**src/rtl/serial_subtractor.sv**
```systemverilog
// Bit-serial LSB-first two's-complement subtractor: diff = a - b - bin.
// One full-subtractor cell plus a borrow flop, WIDTH cycles per operation.
module serial_subtractor #(
    parameter int WIDTH = 8
) (
    input  logic             clk,
    input  logic             resetb,
    input  logic             start,
    input  logic [WIDTH-1:0] a,
    input  logic [WIDTH-1:0] b,
    input  logic             bin,
    output logic             busy,
    output logic             done,
    output logic [WIDTH-1:0] diff,
    output logic             bout,
    output logic             ovf
);

    localparam int CW = (WIDTH > 1) ? $clog2(WIDTH) : 1;
    localparam logic [CW-1:0] LAST = CW'(WIDTH - 1);

    typedef enum logic [1:0] {
        S_IDLE,
        S_RUN,
        S_DONE
    } state_t;

    state_t r_state;
    state_t w_next;

    logic [WIDTH-1:0] r_ra;
    logic [WIDTH-1:0] r_rb;
    logic [WIDTH-1:0] r_wd;
    logic [WIDTH-1:0] r_diff;
    logic [CW-1:0]    r_cnt;
    logic             r_brw;
    logic             r_sa;
    logic             r_sb;
    logic             r_bout;
    logic             r_ovf;
    logic             r_busy;
    logic             r_done;

    logic             w_d;
    logic             w_brw_nxt;
    logic             w_last;
    logic [WIDTH-1:0] w_wd_nxt;

    // Full-subtractor cell on the current LSBs
    assign w_d       = r_ra[0] ^ r_rb[0] ^ r_brw;
    assign w_brw_nxt = (~r_ra[0] & r_rb[0])
                     | (~(r_ra[0] ^ r_rb[0]) & r_brw);
    assign w_wd_nxt  = {w_d, r_wd[WIDTH-1:1]};
    assign w_last    = (r_cnt == LAST);

    always_comb begin
        w_next = r_state;
        unique case (r_state)
            S_IDLE: begin
                if (start) begin
                    w_next = S_RUN;
                end
            end
            S_RUN: begin
                if (w_last) begin
                    w_next = S_DONE;
                end
            end
            S_DONE: begin
                w_next = S_IDLE;
            end
            default: begin
                w_next = S_IDLE;
            end
        endcase
    end

    always_ff @(posedge clk or negedge resetb) begin
        if (!resetb) begin
            r_state <= S_IDLE;
            r_busy  <= 1'b0;
            r_done  <= 1'b0;
        end else begin
            r_state <= w_next;
            r_busy  <= (w_next == S_RUN);
            r_done  <= (w_next == S_DONE);
        end
    end

    always_ff @(posedge clk or negedge resetb) begin
        if (!resetb) begin
            r_ra   <= '0;
            r_rb   <= '0;
            r_wd   <= '0;
            r_cnt  <= '0;
            r_brw  <= 1'b0;
            r_sa   <= 1'b0;
            r_sb   <= 1'b0;
            r_diff <= '0;
            r_bout <= 1'b0;
            r_ovf  <= 1'b0;
        end else begin
            unique case (r_state)
                S_IDLE: begin
                    if (start) begin
                        r_ra  <= a;
                        r_rb  <= b;
                        r_brw <= bin;
                        r_wd  <= '0;
                        r_cnt <= '0;
                        r_sa  <= a[WIDTH-1];
                        r_sb  <= b[WIDTH-1];
                    end
                end
                S_RUN: begin
                    r_ra  <= r_ra >> 1;
                    r_rb  <= r_rb >> 1;
                    r_brw <= w_brw_nxt;
                    r_wd  <= w_wd_nxt;
                    r_cnt <= r_cnt + CW'(1);
                    // Results load only here, so they hold until the next completion
                    if (w_last) begin
                        r_diff <= w_wd_nxt;
                        r_bout <= w_brw_nxt;
                        r_ovf  <= (r_sa != r_sb) & (w_d != r_sa);
                    end
                end
                default: begin
                end
            endcase
        end
    end

    assign busy = r_busy;
    assign done = r_done;
    assign diff = r_diff;
    assign bout = r_bout;
    assign ovf  = r_ovf;

endmodule

```
**config.mk**
```make
export PLATFORM = ihp-sg13g2
export DESIGN_NAME = serial_subtractor
export DESIGN_NICKNAME = d
export VERILOG_FILES = /design/src/rtl/serial_subtractor.sv
export SDC_FILE = /design/constraint.sdc
export NUM_CORES = 1
export LEC_CHECK = 0
export ABC_AREA = 1
export BUFFER_PORTS_ARGS = -buffer_cell sg13g2_buf_2
export CORE_MARGIN = 22
export CORE_UTILIZATION = 59
export CTS_CLUSTER_SIZE = 8
export DETAILED_ROUTE_END_ITERATION = 7
export MAX_ROUTING_LAYER = Metal4
export PLACE_DENSITY = 0.95
export SETUP_SLACK_MARGIN = 0.2
export SLEW_MARGIN = 30
export SYNTH_ARGS = -nofsm -noshare
export SYNTH_HDL_FRONTEND = slang
export SYNTH_SLANG_ARGS = --single-unit
```
**constraint.sdc**
```tcl
create_clock -name clk -period 2.8 [get_ports clk]
set_input_delay 0.14 -clock clk [delete_from_list [all_inputs] [get_ports clk]]
set_output_delay 0.14 -clock clk [all_outputs]
set_load 0.02 [all_outputs]
```
==> results.md, run 1 <==
* Status: finished, final reports clean
* Count of different cell masters after synthesis at 20
* Post-Place Cells at ~220
* Synthesized instance count at approximately 180
* Fin. Hold Viols at 0
* Share of cells above drive strength 1 at 0.1991
* Tmin final at roughly 1.4 ns
* Largest stage delay on the critical path at 0.22 ns
* Final ANT Viol Nets at 0
* Flop and latch count out of synthesis at 41
* Max Fanout on Critical Path at 8
* Setup TNS at 0 ns
* Final Max Tran Viols at 0
* Most frequent cells in the layout: dfrbpq_1 (41), inv_1 (34), nand2_1 (31), buf_2 (31), o21ai_1 (20)
* First-pass GRT wire length at 8791 µm
* Fillers at 221
* Complex-gate fraction of the synthesized area at 0.1294
* Largest net degree at the start of global routing at 9
* DRC viols at 0
* Boundary Pins at 32
* Most common cell after layout, fill and taps aside: dfrbpq_1
* Cell Chain, Critical Path: inv_2 -> nor2_2 -> buf_1 -> buf_1 -> buf_1 -> nor3_1 -> a221oi_1
* CP bufs+invs at 4
* Max-slew headroom at 0.8716
* CTS buffer count at 9
* PD cells at 550.8 mW/mm²
* Die area at around 0.014 mm²
* Drt via density at between 6 and 7
* Number of cell rows at 19
* Synthesized area per cell at about 18 µm²
* Seq/Total Area, Yosys at 0.6254
* Wire length per cell at roughly 24 µm
* DR vias at 1426
* WP data arrival at between 1 and 1.5 ns
* Clock skew after layout at 0.005969 ns
* Non-Filler Instances at ~230
* Final setup viols at 0
* Post-synthesis mux area share at 0.01695
* Largest family of logic cells by synthesized area: simple AND/OR/NAND/NOR gates
* Top cell by count, worst path: buf_1
* Clk sink count at between 40 and 50
* WP data required at roughly 2.9 ns
* Initial core utilization at 0.6089
* Worst ir drop on vdd at ~2.8 mV
* Max-fanout violation count at 0
* R2R cell count at 7
* Hpwl dp at between 4000 and 5000 µm
* Crit end category: flop
* Post-CTS Hold Buffers at 0
* CTS clk-pin slew, worst paths at 0.05 ns
* HP Class: input pin to flop
* Clock Latency Late Sink at 0.22 ns
* P_leak at 125.9 nW
* Final nets at between 200 and 250
* Pre-CTS setup slack at about 1.5 ns
* GRT Resource Usage Total at 0.08240
* GPL Wtd Cong at between 0.5 and 0.6
* Max Freq at roughly 740 MHz
* DIE HEIGHT at around 120 µm
* Area Overhead vs Synth at 15.03%
* Initial DRC count at 110
* ANT cells at 0
* Cell Area, Synth at ~0.0032 mm²
* Routed wire length at 5656 µm
* Largest buffer count on any clock path at 2
* Total grt overflow at 0
* Worst slew pin tran at roughly 0.32 ns
* WS Path Type: flop to flop
* Drt pass-1 iters at 4
* Die width at between 100 and 150 µm
* RSZ-0062 raised after global routing: no
* Synthesis Warnings at 1
* Top delay family on crit path: buffers and inverters
* Tap cells at 0
* Setup Buffers After CTS at 0
* Core area at between 0.005 and 0.006 mm²
* Cells on Worst Hold Path at 3
* Vias in the first global route at around 1400
* Initial antenna violation count at 0
* Root Buffer: buf_4
* Max-cap viol count at 0
* Tcrit/Tclk final at 0.4827
* Post-CTS sizing at 0
* Mapped Nets at around 200
* PortBufs at 31
* Crit start category: flop
* Simple-gate share of the synthesized area at 0.1429
* Critical path depth at 7
* CTS tree: built
* H-tree depth at 3
* CP max-delay cell: buf_1
* Setup ws final at 1.448 ns
* Xor and xnor area share after synthesis at 0
[final timing paths]
kind                                 to  slack [ns]       start
min in group asynchronous       r_rb[4]        0.12      resetb
max in group asynchronous       r_wd[1]        2.00      resetb
worst min-delay path               r_sa        0.09        a[7]
worst max-delay path            r_rb[2]        1.45  r_state[0]
worst min register to register  diff[1]        0.29     diff[1]
worst max register to register  r_rb[2]        1.45  r_state[0]
[state kept, by name, indices dropped and copies added, names as in the netlist]
| signal | flops |
|---|---|
| bout | 1 |
| diff | 8 |
| done | 1 |
| ovf | 1 |
| r_brw | 1 |
| r_cnt | 3 |
| r_ra | 8 |
| r_rb | 8 |
| r_sa | 1 |
| r_sb | 1 |
| r_state | 1 |
| r_wd | 7 |
[tightest hold or removal path: stages]
cell and delay [ns]:
buf_2 0.06, nand2_1 0.05, o21ai_1 0.04
[power breakdown]
part           total (mW)  internal (mW)  switching (mW)
Clock               0.263          0.126           0.137
Combinational       0.544          0.205           0.338
Sequential           1.23           1.15          0.0738
Total                2.03           1.49           0.549
[kinds of logic (layout without fill, tap and decap cells)]
family | count (synthesis) | count (layout)
mux | 3 | 3
buf+inv | 38 | 94
compound gates | 37 | 37
simple gates | 56 | 56
flops | 41 | 41
[through the flow]
step / cell area, µm² / util / hold slack (ns) / total power [mW]
final: 3694 / 0.7004 / 0.09138 / 2.035
after global routing: 3694 / 0.7004 / 0.07947 / 2.137
after CTS: 3694 / 0.7004 / 0.08638 / 2.039
after detailed placement: 3525 / 0.6684 / 0.2811 / 1.776
after global placement: 3525 / 0.6684 / 0.2760 / 1.738
after floorplan: 3211 / - / 0.2370 / 1.606
[per-layer routing]
metal | vias to the layer above | GRT usage | wire length [µm]
Metal2 | 629 | 0.1755 | 3195
Metal5 | - | - | 0
Metal1 | 732 | - | -
Metal4 | 0 | 0.001724 | 336
Metal3 | 65 | 0.07310 | 2123
[cells in the mapped netlist]
cell / number / share of area
a21oi_1: 1 / 0.0028
a221oi_1: 14 / 0.063
a22oi_1: 2 / 0.0068
buf_1: 6 / 0.014
buf_8: 2 / 0.015
dfrbpq_1: 41 / 0.63
inv_1: 27 / 0.046
inv_2: 1 / 0.0023
inv_4: 1 / 0.0034
inv_8: 1 / 0.0056
mux2_1: 3 / 0.017
nand2_1: 31 / 0.070
nand2b_1: 2 / 0.0056
nand3_1: 3 / 0.0085
nor2_1: 3 / 0.0068
nor2_2: 1 / 0.0034
nor2b_2: 1 / 0.0040
nor3_1: 14 / 0.040
nor3_2: 1 / 0.0051
o21ai_1: 20 / 0.056
[layout make-up]
type / count / area, µm² / area share
multi-input combinational: 96 / 929.0 / 0.2515
timing repair buffer: 48 / 404.6 / 0.1095
clock buffer: 9 / 130.6 / 0.03536
sequential: 41 / 2009 / 0.5437
clock inverter: 7 / 38.10 / 0.01031
inverter: 30 / 183.3 / 0.04961
(Power assumes the default switching activity.)
==> inputs of run 2 (changes only) <==
CORE_UTILIZATION = 54   (was 59)
PLACE_DENSITY = 0.89   (was 0.95)
clock period = 1.3 ns   (was 2.8 ns; I/O delays follow)
==> run 2 against run 1 <==
Effect of this change:
- final area grew 2.2%
- register-to-register slack lost 1.2 ns
- hold slack lost 0.063 ns
- global-route usage shrank 0.30 points
- non-clock buffer count grew 5
- clock power grew 120%
- critical endpoint is now diff[3]
- largest cell class unchanged
- highest routed layer unchanged
==> results.md, run 2 (synthesized netlist as in run 1, its figures left out) <==
* WS Path Type: flop to flop
* Core area at around 0.0058 mm²
* Final Max Tran Viols at 0
* Wire length per cell at 23.81 µm
* WP data arrival at 1.13 ns
* GRT Resource Usage Total at 0.07940
* Drt via density at between 5 and 6
* Root Buffer: buf_4
* Setup TNS at 0 ns
* Crit start category: flop
* Initial core utilization at 0.5531
* Comb pwr share at 0.280
* Crit end category: flop
* Die area at around 0.015 mm²
* Hold path endpoint: r_sb
* CTS tree: built
* Tcrit/Tclk final at 0.7977
* Largest buffer count on any clock path at 2
* Post-CTS Hold Buffers at 0
* Cell Chain, Critical Path: inv_2 -> nor2_2 -> buf_8 -> inv_8 -> nor3_2 -> inv_4 -> buf_2 -> o21ai_1
* DRC viols at 0
* Internal power at 3.260 mW
* Final setup viols at 0
* Clock skew after layout at between 0.004 and 0.005 ns
* HP Class: input pin to flop
* PortBufs at 31
* GPL Wtd Cong at around 0.58
* Share of cells above drive strength 1 at 0.2331
* Tmin final at 1.037 ns
* ANT cells at 0
* Largest stage delay on the critical path at about 0.20 ns
* Hold_sp: b[7]
* Worst ir drop on vdd at roughly 7.7 mV
* Hold Slack at 0.02864 ns
* Worst slew pin tran at 0.2437 ns
* Cells on Worst Hold Path at 3
* Max-slew headroom at 0.9028
* H-tree depth at 3
* Initial antenna violation count at 0
* Max-cap viol count at 0
* Max Freq at between 900 and 1000 MHz
* Fin. Hold Viols at 0
* R2R Path End: diff[3]
* Most frequent cells in the layout: dfrbpq_1 (41), buf_2 (38), inv_1 (34)
* Tap cells at 0
* Boundary Pins at 32
* Clock Latency Late Sink at about 0.22 ns
* WL Metal3 at approximately 2200 µm
* FF-to-FF Start: r_state[0]
* Vias in the first global route at 1404
* P_leak at around 150 nW
* Status: finished, final reports clean
* Metal4 wire len at roughly 140 µm
* Total grt overflow at 0
* PD cells at roughly 1200 mW/mm²
* DIE HEIGHT at about 120 µm
* Max Used Layer: Metal4
* Clk sink count at roughly 40
* Final ANT Viol Nets at 0
* Final nets at roughly 250
* Max-fanout violation count at 0
* Fillers at between 200 and 300
* Drt pass-1 iters at 4
* FF+latch area at 0.002009 mm²
* Number of cell rows at 20
* Hpwl dp at 4324 µm
* CTS clk-pin slew, worst paths at 0.04 ns
* Switching portion of total power at 0.2673
* Setup slack, reg-to-reg at about 0.26 ns
* Area Overhead vs Synth at 17.57%
* Clock power share at 0.128
* Most common cell after layout, fill and taps aside: dfrbpq_1
* Multi-input gate area at roughly 930 µm²
* R2R cell count at 8
* CP max-delay cell: dfrbpq_1
* WP data required at 1.39 ns
* RSZ-0062 raised after global routing: no
* Initial DRC count at between 60 and 70
* Die width at between 100 and 150 µm
* First-pass GRT wire length at approximately 9000 µm
* Largest net degree at the start of global routing at 9
* Metal2 wire length at around 3300 µm
* CTS buffer count at 9
* DR vias at approximately 1400
* Psw at 1.189 mW
* Routed wire length at between 5000 and 6000 µm
* Max Fanout on Critical Path at 8
* Seq pwr share at 0.593
-- run 2: cell count changes in the layout (fill, tap and decap cells not counted), sizes merged --
| cell | delta |
|---|---|
| buf | +5 |
-- run 2: cell type report --
cell class                      instances  area share
Clock inverter                          7     0.01009
Timing Repair Buffer                   53      0.1288
Multi-Input combinational cell         96      0.2460
Inverter                               30     0.04853
Clock buffer                            9     0.03460
Sequential cell                        41      0.5320
-- run 2: critical path, delay by kind of cell, from the launching register on --
kind / cells / cell delay [ns]
compound gates: 1 / 0.10
buf+inv: 5 / 0.36
flops: 1 / 0.20
simple gates: 2 / 0.24
-- run 2: power by group through the flow --
stage	logic, mW	registers [mW]	clock network (mW)
3_5_place_dp	1.18	2.66	0
3_3_place_gp	1.12	2.64	0
6_report	1.24	2.64	0.568
2_1_floorplan	0.741	2.72	0
5_1_grt	1.40	2.67	0.621
4_1_cts	1.23	2.64	0.577
-- run 2: layer usage --
layer,track usage,up-vias
Metal5,-,-
Metal4,0,0
Metal3,0.07752,30
Metal2,0.1613,597
Metal1,-,738
-- run 2: worst max-delay path by stage --
stage,start,end,depth (start not counted)
floorplan,r_state[0],diff[6],9
global placement,r_state[0],diff[3],7
detailed placement,r_state[0],diff[3],7
CTS,r_state[0],diff[7],7
global route,r_state[0],diff[3],8
finish,r_state[0],diff[3],8
-- run 2: through the flow --
| step | setup WS [ns] | instances | power [mW] | instance area (µm²) | util |
|---|---|---|---|---|---|
| 2_1_floorplan | 0.3180 | 175 | 3.459 | 3211 | - |
| 3_3_place_gp | 0.2265 | 218 | 3.760 | 3549 | 0.6113 |
| 3_5_place_dp | 0.1716 | 218 | 3.839 | 3549 | 0.6113 |
| 4_1_cts | 0.2543 | 236 | 4.448 | 3752 | 0.6463 |
| 5_1_grt | 0.1957 | 236 | 4.691 | 3776 | 0.6503 |
| 6_report | 0.2630 | 236 | 4.449 | 3776 | 0.6503 |
-- run 2: what timing repair did --
action / in CTS / in global routing
setup buffers: 2 / 0
pin swaps: 2 / 2
gates resized for setup: 1 / 6
endpoints found under the setup margin: 11 / 15
==> inputs of run 3 (changes only) <==
CORE_UTILIZATION = 49   (was 54)
PLACE_DENSITY = 0.85   (was 0.89)
clock period = 0.95 ns   (was 1.3 ns; I/O delays follow)
==> run 3 against run 2 <==
Effect of this change:
- count of clock-buffer cells in the layout is the same
- the flow now finishes with violations (setup timing)
- sequential share of layout area shrank 6.2 points
- wire length grew 28%
- utilization grew 1.9 points
- highest routed layer unchanged
==> results.md, run 3 (synthesized netlist as in run 1, its figures left out) <==
* Status: finished with violations
* Failing checks: setup timing
* Max Freq at roughly 990 MHz
* P_leak at about 170 nW
* Vias in the first global route at between 1500 and 2000
* Worst ir drop on vdd at ~8 mV
* Tmin final at just over 1 ns
* Core area at 0.006401 mm²
* Initial antenna violation count at 0
* Max Fanout on Critical Path at 8
* Number of cell rows at 21
* Post-Place Cell Area at 0.003696 mm²
* Initial core utilization at 0.5017
* Initial DRC count at approximately 130
* Wire length per cell at between 20 and 30 µm
* GPL Wtd Cong at ~0.58
* Design area at ~0.0043 mm²
* Largest buffer count on any clock path at 2
* Max-slew headroom at 0.9070
* Share of cells above drive strength 1 at 0.3435
* WL Metal3 at roughly 2500 µm
* CTS tree: built
* WP data required at 1.05 ns
* Die area at between 0.015 and 0.02 mm²
* Total grt overflow at 0
* Max-fanout violation count at 0
* Largest net degree at the start of global routing at 9
* WP data arrival at about 1.1 ns
* DRC viols at 0
* HP Class: input pin to flop
* Final setup viols at 12
* Boundary Pins at 32
* WS Path Type: flop to flop
* Tcrit/Tclk final at 1.063
* Post-Place Cells at between 200 and 250
* Final Max Tran Viols at 0
* Crit start category: flop
* PD cells at about 1600 mW/mm²
* Hpwl dp at around 4400 µm
* Drt pass-1 iters at 4
* H-tree depth at 3
* Routed wire length at 7173 µm
* DR vias at around 1600
* CTS clk-pin slew, worst paths at approximately 0.040 ns
* Setup ws final at -0.06024 ns
* Clock skew after layout at ~0.0053 ns
* Non-Filler Instances at 262
* DIE HEIGHT at approximately 120 µm
* Cell Chain, Critical Path: inv_2 -> nor2_2 -> buf_2 -> buf_8 -> buf_16 -> buf_1 -> nand2_2 -> o21ai_1
* Clock Latency Late Sink at 0.23 ns
* Die width at around 120 µm
* CTS buffer count at 9
* Area Overhead vs Synth at 33.39%
* GRT Resource Usage Total at 0.08647
* Clk sink count at 41
* Metal4 wire len at around 510 µm
* Tap cells at 0
* Drt via density at ~6
* GR Metal4 Demand/Resource at 0.002424
* Crit end category: flop
* Most frequent cells in the layout: buf_2 (40), dfrbpq_1 (38), inv_1 (33)
* Fin. Hold Viols at 0
* Max-cap viol count at 0
* Total Power at a little under 7 mW
* RSZ-0062 raised after global routing: yes
* CP max-delay cell: dfrbpq_2
* Worst slew pin tran at between 0.2 and 0.25 ns
* GRT Max-Usage Layer: Metal2
* Largest stage delay on the critical path at 0.20 ns
* Final nets at 277
* Pre-CTS setup slack at -0.04085 ns
* First-pass GRT wire length at ~10000 µm
* Global routing Metal3 resource utilization at 0.07549
* GR Util Metal2 at 0.1852
* ANT cells at 0
* Setup TNS at -0.3860 ns
* Root Buffer: buf_4
* PortBufs at 31
* Most common cell after layout, fill and taps aside: buf_2
* Final ANT Viol Nets at 0
* Metal2 wire length at around 4100 µm
## run 3: cell count changes in the layout (fill, tap and decap cells not counted), sizes merged
cell,previous run,this run
buf,62,85
dlygate4sd3,0,3
## run 3: final timing paths
check / startpoint / to / slack, ns / cells past startpoint
max: r_state[0] / r_cnt[1] / -0.06 / 8
min in group asynchronous: resetb / r_wd[3] / 0.06 / 1
min: b[5] / r_rb[5] / 0.01 / 3
max in group asynchronous: resetb / r_rb[2] / 0.55 / 3
max reg2reg: r_state[0] / r_cnt[1] / -0.06 / 8
min reg2reg: diff[2] / diff[2] / 0.29 / 2
## run 3: layout make-up
cell class	count	area [µm²]
multi-input cells	96	1009
inverters	30	188.7
fillers	272	2117
flip-flops and latches	41	2014
clock inverters	7	38.10
clock buffers	9	130.6
repair buffers	79	903.6
## run 3: report_power, final
| group | switching (mW) | internal [mW] |
|---|---|---|
| Sequential | 0.248 | 3.41 |
| Combinational | 1.29 | 1.13 |
| Clock | 0.405 | 0.370 |
## run 3: stage by stage
| stage | hold WS [ns] | utilization |
|---|---|---|
| 2_1_floorplan | 0.1445 | - |
| 3_3_place_gp | 0.2324 | 0.5774 |
| 3_5_place_dp | 0.2376 | 0.5774 |
| 4_1_cts | 0.008781 | 0.6505 |
| 5_1_grt | 0.01454 | 0.6692 |
| 6_report | 0.01344 | 0.6692 |
## run 3: critical path: cells and delay by family, from the launching register on
kind / cells / cell delay [ns]
flip-flops: 1 / 0.20
AO/OA/AOI/OAI: 1 / 0.08
AND/OR/NAND/NOR: 2 / 0.18
buffers and inverters: 5 / 0.41
## run 3: what timing repair did
action,4_1_cts,5_1_grt
pin swaps,7,9
setup endpoints to repair,40,41
hold buffers,2,1
hold endpoints to repair,4,1
gates resized for setup,30,11
setup buffers,8,7
## run 3: per-layer routing
metal | share of wire | up-vias
Metal5 | 0 | -
Metal2 | 0.58 | 736
Metal3 | 0.35 | 90
Metal1 | - | 790
Metal4 | 0.072 | 0
